===== src/rtl/multicycle_control_pkg.sv =====
`default_nettype none
// +--------------------------------------------------------------------------+
// | multicycle_control_pkg                                                   |
// | Shared state enum, opcode and ALU encodings for the multicycle control.  |
// | Revision: 1.0                                                            |
// +--------------------------------------------------------------------------+
package multicycle_control_pkg;

  typedef enum logic [3:0] {
    FETCH    = 4'd0,
    DECODE   = 4'd1,
    MEMADR   = 4'd2,
    MEMREAD  = 4'd3,
    MEMWB    = 4'd4,
    MEMWRITE = 4'd5,
    EXECR    = 4'd6,
    EXECI    = 4'd7,
    ALUWB    = 4'd8,
    BRANCH   = 4'd9,
    JAL      = 4'd10,
    FAULT    = 4'd11
  } state_t;

  localparam logic [6:0] c_op_load   = 7'b0000011;
  localparam logic [6:0] c_op_store  = 7'b0100011;
  localparam logic [6:0] c_op_rtype  = 7'b0110011;
  localparam logic [6:0] c_op_itype  = 7'b0010011;
  localparam logic [6:0] c_op_branch = 7'b1100011;
  localparam logic [6:0] c_op_jal    = 7'b1101111;

  localparam logic [1:0] c_aluop_add   = 2'b00;
  localparam logic [1:0] c_aluop_sub   = 2'b01;
  localparam logic [1:0] c_aluop_funct = 2'b10;

  localparam logic [2:0] c_alu_add  = 3'b000;
  localparam logic [2:0] c_alu_sub  = 3'b001;
  localparam logic [2:0] c_alu_and  = 3'b010;
  localparam logic [2:0] c_alu_or   = 3'b011;
  localparam logic [2:0] c_alu_sltu = 3'b100;
  localparam logic [2:0] c_alu_slt  = 3'b101;
  localparam logic [2:0] c_alu_sll  = 3'b110;
  localparam logic [2:0] c_alu_srl  = 3'b111;

  typedef struct packed {
    logic       regWrite;
    logic       memWrite;
    logic       adrSrc;
    logic [1:0] resultSrc;
    logic [1:0] aluSrcA;
    logic [1:0] aluSrcB;
    logic [2:0] aluControl;
    logic       fault;
  } ctrl_t;

  // Moore control word for a state; alu is the decoded op for EXECR/EXECI/BRANCH.
  function automatic ctrl_t ctrl_of(input state_t s, input logic [2:0] alu);
    ctrl_t c;
    c = '0;
    case (s)
      FETCH:    begin c.aluSrcB = 2'b10; c.resultSrc = 2'b10; end
      DECODE:   begin c.aluSrcA = 2'b01; c.aluSrcB = 2'b01; end
      MEMADR:   begin c.aluSrcA = 2'b10; c.aluSrcB = 2'b01; end
      MEMREAD:  c.adrSrc = 1'b1;
      MEMWB:    begin c.resultSrc = 2'b01; c.regWrite = 1'b1; end
      MEMWRITE: begin c.adrSrc = 1'b1; c.memWrite = 1'b1; end
      EXECR:    begin c.aluSrcA = 2'b10; c.aluControl = alu; end
      EXECI:    begin c.aluSrcA = 2'b10; c.aluSrcB = 2'b01; c.aluControl = alu; end
      ALUWB:    c.regWrite = 1'b1;
      BRANCH:   begin c.aluSrcA = 2'b10; c.aluControl = alu; end
      JAL:      begin c.aluSrcA = 2'b01; c.aluSrcB = 2'b10; end
      FAULT:    c.fault = 1'b1;
      default:  c = '0;
    endcase
    return c;
  endfunction

endpackage
`default_nettype wire


===== src/rtl/multicycle_control_alu_decoder.sv =====
`default_nettype none
// +--------------------------------------------------------------------------+
// | alu_decoder                                                              |
// | Maps aluOp/funct3/funct7b5/op[5] to an ALU operation and illegal flag.   |
// | Revision: 1.0                                                            |
// +--------------------------------------------------------------------------+
module alu_decoder
  import multicycle_control_pkg::*;
(
  input  logic [1:0] aluOp,
  input  logic [2:0] funct3,
  input  logic       funct7b5,
  input  logic       op5,
  output logic [2:0] aluControl,
  output logic       illegal
);

  always_comb begin
    aluControl = c_alu_add;
    illegal    = 1'b0;
    case (aluOp)
      c_aluop_sub: aluControl = c_alu_sub;
      c_aluop_funct: begin
        case (funct3)
          3'b000: aluControl = (op5 && funct7b5) ? c_alu_sub : c_alu_add;
          3'b111: aluControl = c_alu_and;
          3'b110: aluControl = c_alu_or;
          3'b011: aluControl = c_alu_sltu;
          3'b010: aluControl = c_alu_slt;
          3'b001: aluControl = c_alu_sll;
          // Shift right: funct7b5 set selects the arithmetic form, flagged illegal.
          3'b101: begin aluControl = c_alu_srl; illegal = funct7b5; end
          default: illegal = 1'b1;
        endcase
      end
      default: aluControl = c_alu_add;
    endcase
  end

endmodule
`default_nettype wire


===== src/rtl/multicycle_control.sv =====
`default_nettype none
// +--------------------------------------------------------------------------+
// | multicycle_control                                                       |
// | Multicycle RISC-V control FSM with memReady timeout and sticky fault.    |
// | Optional macro BRANCH_NE_EN adds bne support in the BRANCH state.        |
// | Revision: 1.0                                                            |
// +--------------------------------------------------------------------------+
module multicycle_control
  import multicycle_control_pkg::*;
#(
  parameter int TIMEOUT = 15
) (
  input  logic       clk,
  input  logic       rst,
  input  logic [6:0] op,
  input  logic [2:0] funct3,
  input  logic       funct7b5,
  input  logic       zero,
  input  logic       memReady,
  output logic       pcWrite,
  output logic       irWrite,
  output logic       regWrite,
  output logic       memWrite,
  output logic       adrSrc,
  output logic [1:0] resultSrc,
  output logic [1:0] aluSrcA,
  output logic [1:0] aluSrcB,
  output logic [2:0] aluControl,
  output logic       fault,
  output logic [3:0] stateOut
);

  localparam logic [8:0] c_timeout = 9'(TIMEOUT);

  state_t     r_state;
  state_t     w_next;
  ctrl_t      r_ctrl;
  logic [7:0] r_cnt;
  logic       r_illegal;
  logic [1:0] w_aluop;
  logic [2:0] w_aluctl;
  logic       w_illegal;
  logic       w_timeout;
  logic       w_waiting;
  logic       w_br_ok;
  logic       w_br_take;

`ifdef BRANCH_NE_EN
  assign w_br_ok   = (funct3 == 3'b000) || (funct3 == 3'b001);
  assign w_br_take = ((funct3 == 3'b000) && zero) || ((funct3 == 3'b001) && !zero);
`else
  assign w_br_ok   = (funct3 == 3'b000);
  assign w_br_take = (funct3 == 3'b000) && zero;
`endif

  assign w_waiting = (r_state == FETCH) || (r_state == MEMREAD) || (r_state == MEMWRITE);
  // Fault on the wait cycle that would bring the count up to TIMEOUT.
  assign w_timeout = (({1'b0, r_cnt} + 9'd1) == c_timeout);

  always_comb begin
    w_next = r_state;
    case (r_state)
      FETCH:    if (memReady) w_next = DECODE; else if (w_timeout) w_next = FAULT;
      DECODE: begin
        case (op)
          c_op_load, c_op_store: w_next = MEMADR;
          c_op_rtype:            w_next = EXECR;
          c_op_itype:            w_next = EXECI;
          c_op_branch:           w_next = w_br_ok ? BRANCH : FAULT;
          c_op_jal:              w_next = JAL;
          default:               w_next = FAULT;
        endcase
      end
      MEMADR:   w_next = (op == c_op_load) ? MEMREAD : MEMWRITE;
      MEMREAD:  if (memReady) w_next = MEMWB; else if (w_timeout) w_next = FAULT;
      MEMWB:    w_next = FETCH;
      MEMWRITE: if (memReady) w_next = FETCH; else if (w_timeout) w_next = FAULT;
      EXECR, EXECI: w_next = r_illegal ? FAULT : ALUWB;
      ALUWB:    w_next = FETCH;
      BRANCH:   w_next = FETCH;
      JAL:      w_next = ALUWB;
      FAULT:    w_next = FAULT;
      default:  w_next = FAULT;
    endcase
  end

  // ALU op is decoded for the state being entered so it can be registered.
  always_comb begin
    w_aluop = c_aluop_add;
    if (w_next == EXECR || w_next == EXECI) w_aluop = c_aluop_funct;
    else if (w_next == BRANCH)              w_aluop = c_aluop_sub;
  end

  alu_decoder u_alu_decoder (
    .aluOp      (w_aluop),
    .funct3     (funct3),
    .funct7b5   (funct7b5),
    .op5        (op[5]),
    .aluControl (w_aluctl),
    .illegal    (w_illegal)
  );

  always_ff @(posedge clk or posedge rst) begin
    if (rst) begin
      r_state   <= FETCH;
      r_ctrl    <= ctrl_of(FETCH, c_alu_add);
      r_cnt     <= 8'd0;
      r_illegal <= 1'b0;
    end else begin
      r_state   <= w_next;
      r_ctrl    <= ctrl_of(w_next, w_aluctl);
      r_illegal <= w_illegal;
      if (w_next != r_state)
        r_cnt <= 8'd0;
      else if (w_waiting && !memReady)
        r_cnt <= r_cnt + 8'd1;
    end
  end

  assign irWrite    = (r_state == FETCH) && memReady;
  assign pcWrite    = irWrite || (r_state == JAL) || ((r_state == BRANCH) && w_br_take);
  assign regWrite   = r_ctrl.regWrite;
  assign memWrite   = r_ctrl.memWrite;
  assign adrSrc     = r_ctrl.adrSrc;
  assign resultSrc  = r_ctrl.resultSrc;
  assign aluSrcA    = r_ctrl.aluSrcA;
  assign aluSrcB    = r_ctrl.aluSrcB;
  assign aluControl = r_ctrl.aluControl;
  assign fault      = r_ctrl.fault;
  assign stateOut   = r_state;

endmodule
`default_nettype wire


===== config.mk =====
export PLATFORM = ihp-sg13g2
export DESIGN_NAME = multicycle_control
export DESIGN_NICKNAME = d
export VERILOG_FILES = /design/src/rtl/multicycle_control_pkg.sv /design/src/rtl/multicycle_control_alu_decoder.sv /design/src/rtl/multicycle_control.sv
export SDC_FILE = /design/constraint.sdc
export NUM_CORES = 1
export LEC_CHECK = 0
export BUFFER_PORTS_ARGS = -buffer_cell sg13g2_buf_2
export CAP_MARGIN = 10
export CORE_UTILIZATION = 35
export DETAILED_ROUTE_END_ITERATION = 10
export HOLD_SLACK_MARGIN = 0.06
export MAX_ROUTING_LAYER = Metal4
export PLACE_DENSITY = 0.64
export SYNTH_ARGS = -nofsm -noshare
export SYNTH_HDL_FRONTEND = slang
export SYNTH_SLANG_ARGS = --single-unit

===== constraint.sdc =====
create_clock -name clk -period 1.48 [get_ports clk]
set_clock_uncertainty 0.1 [all_clocks]
set_input_delay 0.37 -clock clk [delete_from_list [all_inputs] [get_ports clk]]
set_output_delay 0.37 -clock clk [all_outputs]
set_load 0.03 [all_outputs]

# --- After elaboration in Yosys (flattened, before gate mapping) ---
# Index checks and enable logic that the tools add are counted.
totals:
  reg_bits: 26
  wordCells: 102
classes:
  add_sub_neg: 2
  n_eq_ne: 37
  mux: 26
  reduce_logical: 26
op_table:
  columns: ["operator", "count"]
  rows:
  - ["$eq 4x3->1 const B", 8]
  - ["$pmux 4 s8", 1]
  - ["$eq 4x4->1 const B", 7]
  - ["$pmux 3 s7", 1]
  - ["$pmux 4 s5", 1]
  - ["$eq 4x2->1 const B", 4]
  - ["$mux 4", 4]
  - ["$mux 8", 2]
  - ["$eq 7x6->1 const B", 2]
  - ["$eq 7x7->1 const B", 2]
  - ["$pmux 2 s2", 3]
  - ["$reduce_or 2->1", 6]
  - ["$add 8x1->9 const B", 1]
  - ["$eq 3x3->1 const B", 3]
  - ["$eq 9x4->1 const B", 1]
  - ["$reduce_or 3->1", 3]
  - ["$add 8x1->8 const B", 1]
  - ["$eq 4x1->1 const B", 2]
  - ["$logic_not 4->1", 2]
  - ["$eq 7x2->1 const B", 1]
  - ["$eq 7x5->1 const B", 1]
  - ["$mux 1", 7]
  - ["$eq 3x2->1 const B", 2]
  - ["$mux 2", 3]
  - ["14 further kinds", 23]

# --- Depth between registers and ports, before layout ---
# Gate-level depths: netlist (run 1).
depth:
  depth_word: 11
  mapped_depth: 8
  mapped_depth_nobuf: 6

# --- Modules after synthesis ---
# From an unflattened synthesis (run 1), not the netlist that was laid out.
hier_totals:
  cells_unflattened: 197
  area_unflattened_um2: 2977.3
by_module_without_submodules:
  columns: ["module", "n_inst", "cells_per_inst", "area_per_inst_um2"]
  rows:
  - ["multicycle_control", 1, 182, 2834.0]
  - ["alu_decoder", 1, 15, 143.3]

# --- Least setup slack after synthesis (run 1) ---
# OpenSTA, ideal clock, no wires.
synth_timing:
  path_type: "input -> register"
  startpoint: "input port op[4]"
  endpoint: "register r_cnt[1]"
  setup_ns: 0.132
  arrival_time_ns: 1.329
  t_required_ns: 1.248
  path_slack_ns: -0.081
  stages: 7
  n_path_buf: 1
  cell_sequence: "nand3b_1 -> or4_1 -> a221oi_1 -> nor2_1 -> or4_1 -> buf_2 -> nor3_1"
synth_between:
  elab_chain_cells: 6
  elab_cells_between_ends: 13
  cone_classes: "eq/ne (7); mux (4); reduce/logical (2)"
synth_rtl:
  columns: ["element", "line_no", "text"]
  rows:
  - ["from (decl)", "multicycle_control.sv:15", "input logic [6:0] op,"]
  - ["$eq 7x2->1 / $eq 7x6->1 (equally long branches)", "multicycle_control.sv:65, multicycle_control.sv:74", null]
  - ["$reduce_or 2->1", "multicycle_control.sv:65", "case (op)"]
  - ["$pmux 4 s5", "multicycle_control.sv:65", null]
  - ["$pmux 4 s8 *", "multicycle_control.sv:62", "case (r_state)"]
  - ["$ne 4x4->1 *", "multicycle_control.sv:113", "if (w_next != r_state)"]
  - ["$mux 8 / $reduce_bool 2->1 (equally long branches)", null, null]
  - ["to (signal assigned)", "multicycle_control.sv:116", "r_cnt <= r_cnt + 8'd1;"]
  - ["to (decl)", "multicycle_control.sv:38", "logic [7:0] r_cnt;"]
# Every way passes the cells marked *; elsewhere a longest branch is shown, timed or not.
# A chain may end at the register's enable or synchronous reset.

# --- Worst setup path after layout (run 1) ---
layout_timing:
  startpoint: "input port funct3[1]"
  endpoint: "register r_cnt[4]"
layout_between:
  elab_chain_cells: 6
  elab_cells_between_ends: 7
  cone_classes: "eq/ne (1); mux (4); reduce/logical (2)"
layout_rtl:
  columns: ["element", "line_no", "text"]
  rows:
  - ["from (decl)", "multicycle_control.sv:16", "input logic [2:0] funct3,"]
  - ["$logic_not 3->1 *", "multicycle_control.sv:52", "assign w_br_ok = (funct3 == 3'b000);"]
  - ["$mux 2 *", "multicycle_control.sv:69", "c_op_branch: w_next = w_br_ok ? BRANCH : FAULT;"]
  - ["$pmux 4 s5 *", "multicycle_control.sv:65", null]
  - ["$pmux 4 s8 *", "multicycle_control.sv:62", null]
  - ["$ne 4x4->1 *", "multicycle_control.sv:113", null]
  - ["$mux 8 / $reduce_bool 2->1 (equally long branches)", null, null]
# Marks and branches as above.

==> results of run 1 <==
==> timing repair <==
| action | in CTS | in global routing |
|---|---|---|
| hold endpoints to repair | 0 | 0 |
| gates resized for setup | 12 | 26 |
| pin swaps | 6 | 11 |
| setup buffers | 13 | 8 |
| setup endpoints to repair | 10 | 19 |
==> stage by stage <==
| stage | total power (µW) | setup TNS [ns] |
|---|---|---|
| 3_3_place_gp | 2771 | -3.493 |
| 2_1_floorplan | 2376 | -0.7288 |
| 4_1_cts | 3216 | -0.04858 |
| 3_5_place_dp | 2786 | -3.558 |
| 5_1_grt | 3598 | -1.125 |
| 6_report | 3368 | -0.2225 |
==> kinds of logic (layout without fill, tap and decap cells) <==
logic type | count (synthesis) | count (layout) | share of synthesized area [%]
flip-flops | 26 | 26 | 44.26
AND/OR/NAND/NOR | 105 | 105 | 35.75
XOR/XNOR | 10 | 10 | 5.044
buffers and inverters | 17 | 139 | 5.044
multiplexers | 1 | 1 | 0.6305
AO/OA/AOI/OAI | 26 | 26 | 9.265
==> worst paths after layout <==
path	from	endpoint	slack, ns	cells past startpoint
max	funct3[1]	r_cnt[4]	-0.04	9
min	funct7b5	r_illegal	0.26	3
max in group asynchronous	rst	r_cnt[6]	0.59	3
min in group asynchronous	rst	memWrite	0.41	2
max reg2reg	stateOut[2]	aluSrcA[1]	0	9
min reg2reg	r_cnt[3]	r_cnt[3]	0.34	3
==> worst max-delay path, cell delays in order <==
cell and delay (ns):
buf_16 0.06, or3_1 0.16, or4_1 0.21, a221oi_1 0.13
buf_2 0.12, nor2_1 0.03, or4_1 0.20, buf_8 0.10
nor3_1 0.09
==> layer usage <==
layer / wire length, µm / track usage [%] / vias to the layer above
Metal5: 0 / - / -
Metal4: 98 / 0 / 0
Metal3: 2827 / 8.961 / 18
Metal2: 3254 / 13.13 / 722
Metal1: - / - / 922
==> power breakdown <==
group          switching, µW  internal (µW)  total [µW]
logic                    969            868        1840
clock network            133            129         262
registers               61.2           1210        1270
total                   1160           2200        3370
==> area by class of cell <==
| cell class | instances | area [µm²] |
|---|---|---|
| Clock buffer | 5 | 72.58 |
| Sequential cell | 26 | 1285 |
| Inverter | 9 | 50.80 |
| Clock inverter | 2 | 10.89 |
| Multi-Input combinational cell | 142 | 1550 |
| Timing Repair Buffer | 123 | 1139 |
| Fill cell | 456 | 3738 |
==> registers in the layout, summed over array words and instances (netlist names) <==
signal / count
r_cnt: 8
stateOut: 4
aluControl: 3
aluSrcA: 2
aluSrcB: 2
resultSrc: 2
adrSrc: 1
fault: 1
memWrite: 1
r_illegal: 1
regWrite: 1
==> cells in the final DEF (no fill, tap or decap), types with 5 or more instances in the layout <==
master | synthesis | routed
or2_1 | 5 | 5
dfrbpq_1 | 26 | 20
nand2_1 | 9 | 9
xor2_1 | 10 | 10
dfrbpq_2 | 0 | 6
o21ai_1 | 10 | 10
buf_2 | 4 | 39
nand3_1 | 11 | 11
nor3_2 | 0 | 8
nand2b_1 | 6 | 6
nor3_1 | 13 | 5
buf_1 | 1 | 74
nor2_1 | 14 | 13
buf_8 | 1 | 8
nor2b_1 | 9 | 7
nand4_1 | 6 | 6
a21oi_1 | 7 | 5
buf_4 | 2 | 6
inv_1 | 9 | 10
==> results.sh, run 1 <==
export IMPL_cts_made_buffers=5
export IMPL_sequential_share_of_the_synthesized_area_pct=44.26
export IMPL_io_buffers=33
export IMPL_least_margin_pin_slew_ns=0.3072
export IMPL_post_dp_cell_area_um2=3609
export IMPL_post_cts_hold_buffer_count=0
export IMPL_clock_transition_at_the_registers_of_the_reported_paths_ns=0.04
export IMPL_power_per_cell_area_nw_per_um2=819.9
export IMPL_layout_nets=322
export IMPL_place_detailed_instances=280
export IMPL_max_slew_margin_rel_pct=87.75
export IMPL_syn2layout_area_growth_pct=42.75
export IMPL_yosys_cell_count_top_type="dfrbpq_1"
export IMPL_worst_ep_required_time_ns=1.44
export IMPL_most_used_standard_cells_in_the_synthesized_netlist="dfrbpq_1 (26), nor2_1 (14), nor3_1 (13)"
export IMPL_synth_avg_cell_area_um2=15.55
export IMPL_critPathCaptureType="flop"
export IMPL_fp_dieH_um=125.7
export IMPL_synth_main_ff_cell="dfrbpq_1"
export IMPL_max_freq_mhz=659.8
export IMPL_cts_num_sinks=26
export IMPL_leakage_uw=0.2578
export IMPL_dp_worst_setup_slack_ns=-0.2646
export IMPL_violations="negative setup slack"
export IMPL_post_synth_inst_count=185
export IMPL_wl_per_cell_um=20.13
export IMPL_root_buffer="buf_4"
export IMPL_design_die_area_um2=15790
export IMPL_detail_route_antenna_nets=0
export IMPL_period_needed_ns=1.516
export IMPL_drtIter0Drc=68
export IMPL_critPathMaxFanout=8
export IMPL_cts_tree="built"
export IMPL_stdcell_area_um2=4108
export IMPL_postSynthRegisterBits=26
export IMPL_initial_core_util_pct=36.68
export IMPL_grt_setup_unrepaired="yes"
export IMPL_ctsLongestPathBuffers=2
export IMPL_detailed_place_hpwl_mm=4.879
export IMPL_gp_congestion=0.6144
export IMPL_holdWs_ns=0.2650
export IMPL_clkLatencyLatePin_ns=0.19
export IMPL_outcome="complete, but fails checks"
export IMPL_finish_cell_count_without_fillers=307
export IMPL_timing_final_ws_setup_ns=-0.03564
export IMPL_critical_path_startpoint_type="input port"
export IMPL_n_tap_cell=0
export IMPL_grt_pass1_wl_mm=9.597
export IMPL_route_vias_total=1662
export IMPL_cap_viol_max_count=0
export IMPL_dr_pass1_iters=4
export IMPL_power_ir_vdd_worst_mv=5.112
export IMPL_arrival_ns=1.47
export IMPL_yosys_cell_types_count=32
export IMPL_hold_viol=0
export IMPL_synth_fp_nets=200
export IMPL_synth_top_area_share_pct=44.26
export IMPL_post_synth_top_area_cell="dfrbpq_1"
export IMPL_first_global_vias=1685
export IMPL_synth_warning_count=1
export IMPL_timing_final_max_slew_violations=0
export IMPL_finalCoreUtilization_pct=52.36
export IMPL_grt_overflow=0
export IMPL_drv_fanout=0
export IMPL_grt_start_max_net_pins=9
export IMPL_floorplan_rows=23
export IMPL_overall_fraction_of_global_route_tracks_in_use_pct=7.522
export IMPL_htree_num_levels=2
export IMPL_io_pins=34
export IMPL_drt_vias_per_instance=5.414
export IMPL_worst_setup_path_type="in2reg"
export IMPL_die_w_um=125.7
export IMPL_drive_gt1_share_pct=26.71
export IMPL_antenna_found_initial=0
export IMPL_drcViolationCount=0
export IMPL_synth_cell_area_um2=2878
export IMPL_final_setup_violations=11
export IMPL_hp_class="in2reg"
export IMPL_postRouteWirelength_mm=6.180
export IMPL_design_core_area_um2=7845
export IMPL_final_period_utilization_pct=102.4
export IMPL_n_antenna_cell=0
export IMPL_largest_cells_by_area_after_synthesis="dfrbpq_1 (44%), xor2_1 (5.0%), nor3_1 (4.1%), nor2_1 (3.5%), nand3_1 (3.5%)"
(Power assumes the default switching activity.)
==> inputs of run 2 (changes only) <==
- CORE_UTILIZATION: 35 -> 40
- PLACE_DENSITY: 0.64 -> 0.71
- RECOVER_POWER: not set -> 25
- REMOVE_ABC_BUFFERS: not set -> 1
==> run 2 against run 1 <==
The flow still finishes with violations (negative setup slack). Clock power up 5%. Die area down 9.1%. Clock-buffer cell count unchanged. Final cell count down 3.3%. Hold slack worse by 0.0040 ns. First-iteration DRC count down 4.4%. Non-clock buffer count down 10. Critical path depth down 1. Largest power group unchanged.
==> results.sh, run 2 (synthesis results as in run 1) <==
export IMPL_most_common_cell_after_layout_fill_and_taps_aside="buf_1"
export IMPL_clkLatencyLatePin_ns=0.20
export IMPL_clock_transition_at_the_registers_of_the_reported_paths_ns=0.05
export IMPL_timing_final_max_slew_violations=0
export IMPL_ff2ff_setup_slack_ns=0
export IMPL_critPathCaptureType="flop"
export IMPL_syn2layout_area_growth_pct=42.37
export IMPL_top_register="r_cnt"
export IMPL_cts_num_sinks=26
export IMPL_final_setup_violations=14
export IMPL_drcViolationCount=0
export IMPL_cp_startpoint="op[3]"
export IMPL_critical_path_startpoint_type="input port"
export IMPL_drive_gt1_share_pct=27.95
export IMPL_cts_tree="built"
export IMPL_grt_setup_unrepaired="yes"
export IMPL_antenna_found_initial=0
export IMPL_postRouteWirelength_mm=6.604
export IMPL_dp_worst_setup_slack_ns=-0.2825
export IMPL_worst_r2r_cell_count=9
export IMPL_n_tap_cell=0
export IMPL_grt_pass1_wl_mm=10.07
export IMPL_detailed_place_hpwl_mm=4.907
export IMPL_cts_made_buffers=5
export IMPL_die_w_um=119.8
export IMPL_final_period_utilization_pct=105.2
export IMPL_htree_num_levels=2
export IMPL_drv_fanout=0
export IMPL_leakage_uw=0.2029
export IMPL_hp_class="in2reg"
export IMPL_period_needed_ns=1.557
export IMPL_final_cell_mix="buf_1 (69), buf_2 (34), dfrbpq_1 (19)"
export IMPL_detail_route_antenna_nets=0
export IMPL_initial_core_util_pct=40.96
export IMPL_outcome="complete, but fails checks"
export IMPL_layout_nets=312
export IMPL_arrival_ns=1.54
export IMPL_grt_start_max_net_pins=9
export IMPL_metal4_wirelength_um=138
export IMPL_gp_congestion=0.6218
export IMPL_post_cts_hold_buffer_count=0
export IMPL_grt_overflow=0
export IMPL_overall_fraction_of_global_route_tracks_in_use_pct=8.624
export IMPL_violations="negative setup slack"
export IMPL_stdcell_area_um2=4097
export IMPL_floorplan_rows=22
export IMPL_design_core_area_um2=7025
export IMPL_max_freq_mhz=642.1
export IMPL_post_dp_cell_area_um2=3560
export IMPL_finalCoreUtilization_pct=58.32
export IMPL_io_pins=34
export IMPL_timing_final_ws_setup_ns=-0.07740
export IMPL_post_layout_total_power_uw=3437
export IMPL_power_ir_vdd_worst_mv=6.034
export IMPL_cap_viol_max_count=0
export IMPL_max_slew_margin_rel_pct=90.42
export IMPL_wl_metal2_mm=3.622
export IMPL_endpoint="aluSrcA[1]"
export IMPL_first_global_vias=1671
export IMPL_wl_per_cell_um=22.24
export IMPL_n_antenna_cell=0
export IMPL_largest_register_ffs=8
export IMPL_drtIter0Drc=65
export IMPL_timing_rr_end="r_cnt[3]"
export IMPL_worst_setup_path_type="in2reg"
export IMPL_detailroute_wirelength_metal3_mm=2.843
export IMPL_holdWs_ns=0.2609
export IMPL_drt_vias_per_instance=5.761
export IMPL_design_die_area_um2=14360
export IMPL_reg2reg_from="stateOut[0]"
export IMPL_critPathMaxFanout=4
export IMPL_ctsLongestPathBuffers=2
export IMPL_dr_pass1_iters=4
export IMPL_worst_ep_required_time_ns=1.46
export IMPL_hold_viol=0
export IMPL_least_margin_pin_slew_ns=0.2402
export IMPL_io_buffers=33
export IMPL_power_per_cell_area_nw_per_um2=838.8
export IMPL_route_vias_total=1711
export IMPL_fp_dieH_um=119.8
export IMPL_root_buffer="buf_4"
[run 2: report_power, final]
group / switching [µW] / internal, µW
sequential: 84.1 / 1210
clock: 147 / 129
combinational: 1000 / 866
[run 2: final cells by class]
cell class	instances	area, µm²
clock buffer	5	72.58
sequential	26	1286
inverter	9	50.80
timing repair buffer	113	1092
clock inverter	2	10.89
fill	411	2928
multi-input combinational	142	1584
[run 2: repair_timing]
| item | in CTS | in global routing |
|---|---|---|
| gates cloned | 0 | 0 |
| hold endpoints to repair | 0 | 0 |
| endpoints found under the setup margin | 13 | 19 |
| pin swaps | 9 | 22 |
| setup buffers | 10 | 11 |
| gates resized for setup | 15 | 27 |
[run 2: per-stage QoR]
step / TNS (ns) / cells
finish: -0.4919 / 297
global route: -1.320 / 297
CTS: -0.1228 / 286
detailed placement: -3.686 / 269
global placement: -3.226 / 269
floorplan: -0.7792 / 177
[run 2: worst min-delay path by stage]
stage	from	endpoint	slack, ns	cells after the start
4_1_cts	funct7b5	r_illegal	0.26	3
2_1_floorplan	r_cnt[7]	r_cnt[7]	0.22	2
3_3_place_gp	r_cnt[7]	r_cnt[7]	0.24	2
3_5_place_dp	r_cnt[7]	r_cnt[7]	0.24	2
6_report	funct7b5	r_illegal	0.26	3
5_1_grt	funct7b5	r_illegal	0.27	3
[run 2: worst max-delay path: stages]
cell	delay, ns
buf_16	0.06
buf_8	0.07
or4_1	0.23
or2_2	0.16
a22oi_1	0.16
nand3b_1	0.19
or4_1	0.25
nand3_1	0.05
[run 2: routing by layer]
metal / GRT usage [%] / up-vias / share of wire [%]
Metal1: - / 901 / -
Metal2: 15.71 / 776 / 55
Metal3: 9.692 / 34 / 43
Metal4: 0.1331 / 0 / 2.1
Metal5: - / - / 0
==> inputs of run 3 (changes only) <==
- ABC_AREA: not set -> 1
==> run 3 against run 2 <==
The run still ends with negative setup slack unresolved. Utilization rose by 5.1 points. Sequential power about the same. Routed wire length fell by 8.0%. Synthesized area decreased by 7.3%. Sequential cell count unchanged. Clock power up 1%. Register-to-register slack worse by 0.38 ns. Setup slack worse by 0.39 ns. Power increased by 7.1%. Sequential share of layout area fell by 0.066 points. Largest cell class unchanged. Highest routed layer unchanged.
==> results.sh, run 3 <==
export IMPL_period_needed_ns=1.945
export IMPL_power_per_cell_area_nw_per_um2=901.5
export IMPL_io_pins=34
export IMPL_cts_num_sinks=26
export IMPL_drcViolationCount=0
export IMPL_post_synth_top_area_cell="dfrbpq_1"
export IMPL_metal4_wirelength_um=199
export IMPL_synth_avg_cell_area_um2=14.58
export IMPL_first_global_vias=1696
export IMPL_critical_path_cell_count=14
export IMPL_root_buffer="buf_4"
export IMPL_final_setup_violations=18
export IMPL_worst_hold_path_num_cells=2
export IMPL_dr_pass1_iters=4
export IMPL_timing_final_ws_setup_ns=-0.4655
export IMPL_die_w_um=116.7
export IMPL_worst_setup_path_type="reg2out"
export IMPL_grt_pass1_wl_mm=9.705
export IMPL_critPathMaxFanout=3
export IMPL_stdcell_area_um2=4082
export IMPL_layout_nets=353
export IMPL_final_period_utilization_pct=131.4
export IMPL_yosys_cell_count_top_type="inv_1"
export IMPL_grt_overflow=0
export IMPL_slowest_stage="dfrbpq_2"
export IMPL_post_synth_inst_count=183
export IMPL_critPathCaptureType="primary output"
export IMPL_io_buffers=33
export IMPL_post_dp_cell_area_um2=3569
export IMPL_critical_path_startpoint_type="flop"
export IMPL_final_cell_mix="buf_1 (103), buf_2 (41), inv_1 (27)"
export IMPL_fp_dieH_um=116.7
export IMPL_postRouteWirelength_mm=6.073
export IMPL_detailed_place_hpwl_mm=4.422
export IMPL_drive_gt1_share_pct=30.18
export IMPL_antenna_found_initial=0
export IMPL_clock_transition_at_the_registers_of_the_reported_paths_ns=0.05
export IMPL_postSynthRegisterBits=26
export IMPL_n_tap_cell=0
export IMPL_htree_num_levels=2
export IMPL_grt_start_max_net_pins=9
export IMPL_synth_main_ff_cell="dfrbpq_1"
export IMPL_place_detailed_instances=297
export IMPL_drv_fanout=0
export IMPL_outcome="complete, but fails checks"
export IMPL_power_ir_vdd_worst_mv=9.527
export IMPL_timing_critical_path_cells="nand2_2 -> inv_1 -> nand4_1 -> xnor2_1 -> nand2_2 -> nand2_2 -> nand2_2 -> nand2_2 -> nor2_2 -> inv_2 -> nor2b_2 -> nand2_2 -> nand3_1 -> buf_2"
export IMPL_design_core_area_um2=6439
export IMPL_crit_path_frequent_cell="nand2_2"
export IMPL_synth_top_area_share_pct=47.72
export IMPL_worst_ep_required_time_ns=1.01
export IMPL_post_cts_hold_buffer_count=0
export IMPL_detailroute_wirelength_metal3_mm=2.363
export IMPL_initial_core_util_pct=41.45
export IMPL_least_margin_pin_slew_ns=0.2340
export IMPL_max_freq_mhz=514.0
export IMPL_n_antenna_cell=0
export IMPL_synth_cell_area_um2=2669
export IMPL_synth_warning_count=1
export IMPL_violations="negative setup slack"
export IMPL_route_vias_total=1657
export IMPL_nFillCells=339
export IMPL_ctsLongestPathBuffers=2
export IMPL_arrival_ns=1.48
export IMPL_gp_congestion=0.6725
export IMPL_detail_route_antenna_nets=0
export IMPL_leakage_uw=0.1730
export IMPL_hp_class="reg2reg"
export IMPL_critical_path_max_stage_delay_ns=0.20
export IMPL_finish_cell_count_without_fillers=338
export IMPL_grt_setup_unrepaired="yes"
export IMPL_fin_tns_setup_ns=-3.219
export IMPL_cap_viol_max_count=0
export IMPL_dp_worst_setup_slack_ns=-0.4458
export IMPL_cts_made_buffers=5
export IMPL_syn2layout_area_growth_pct=52.96
export IMPL_sequential_share_of_the_synthesized_area_pct=47.72
export IMPL_holdWs_ns=0.2251
export IMPL_yosys_cell_types_count=27
export IMPL_drt_vias_per_instance=4.902
export IMPL_floorplan_rows=21
export IMPL_overall_fraction_of_global_route_tracks_in_use_pct=8.753
export IMPL_worstPathBufferInverterCount=3
export IMPL_critical_path_top_delay_family="simple AND/OR/NAND/NOR gates"
export IMPL_design_die_area_um2=13620
export IMPL_largest_register_ffs=8
export IMPL_timing_final_max_slew_violations=0
export IMPL_hold_viol=0
export IMPL_drtIter0Drc=105
export IMPL_clkLatencyLatePin_ns=0.20
export IMPL_max_slew_margin_rel_pct=90.67
export IMPL_worst_r2r_cell_count=20
export IMPL_most_used_standard_cells_in_the_synthesized_netlist="inv_1 (27), dfrbpq_1 (26), nand2_1 (20)"
export IMPL_wl_per_cell_um=17.97
export IMPL_largest_cells_by_area_after_synthesis="dfrbpq_1 (48%), inv_1 (5.5%), nand2_1 (5.4%), nand3_1 (5.1%), nand2_2 (4.1%)"
export IMPL_most_common_cell_after_layout_fill_and_taps_aside="buf_1"
export IMPL_wl_metal2_mm=3.511
export IMPL_top_register="r_cnt"
export IMPL_cts_tree="built"
## run 3: cell types whose count changed in the layout (fill, tap and decap cells not counted), sizes merged, moves of 5 or more
cell and change:
buf +36, inv +23, nand2 +20, nor2 +6, or2 -7, or4 -6, xnor2 +5, xor2 -8
## run 3: cell families after synthesis
| logic type | after synthesis | share of synthesized area (%) |
|---|---|---|
| flops | 26 | 47.72 |
| simple gates | 104 | 36.03 |
| buf+inv | 33 | 7.682 |
| xor+xnor | 7 | 3.807 |
| compound gates | 13 | 4.759 |
## run 3: what timing repair did
action                                  CTS  global route
endpoints found under the setup margin   17            20
gates resized for setup                  18            20
pin swaps                                 9            14
setup buffers                            29            16
## run 3: stage by stage
step	utilization [%]	total power [µW]
floorplan	-	2212
global placement	55.42	2933
detailed placement	55.42	2947
CTS	61.59	3491
global route	63.40	3912
finish	63.40	3680
## run 3: worst paths after layout
path	start	endpoint	slack, ns
max	r_cnt[3]	pcWrite	-0.47
min	r_cnt[7]	r_cnt[7]	0.23
max reg2reg	r_cnt[3]	r_cnt[7]	-0.38
min reg2reg	r_cnt[7]	r_cnt[7]	0.23
max in group asynchronous	rst	fault	0.56
min in group asynchronous	rst	r_cnt[1]	0.41
## run 3: cell type report
type | instances | area [µm²] | share of cell area [%]
Clock inverter | 2 | 10.89 | 0.2667
Sequential cell | 26 | 1279 | 31.33
Clock buffer | 5 | 72.58 | 1.778
Multi-Input combinational cell | 124 | 1297 | 31.78
Inverter | 32 | 194.1 | 4.756
Timing Repair Buffer | 149 | 1228 | 30.09
## run 3: worst min-delay path, cell delays in order, from the launching register on
cell      delay (ns)
dfrbpq_1        0.19
a21oi_2         0.07
nor3_2          0.03
## run 3: routing by layer
metal   global-route usage [%]  part of all wire, %
Metal4                 0.07015                  3.3
Metal2                   17.75                   58
Metal5                       -                    0
Metal3                   8.523                   39
## run 3: where the power goes
part	internal, µW	switching [µW]	total [µW]
clock network	129	151	280
logic	948	1180	2130
registers	1220	53.0	1280
total	2300	1380	3680
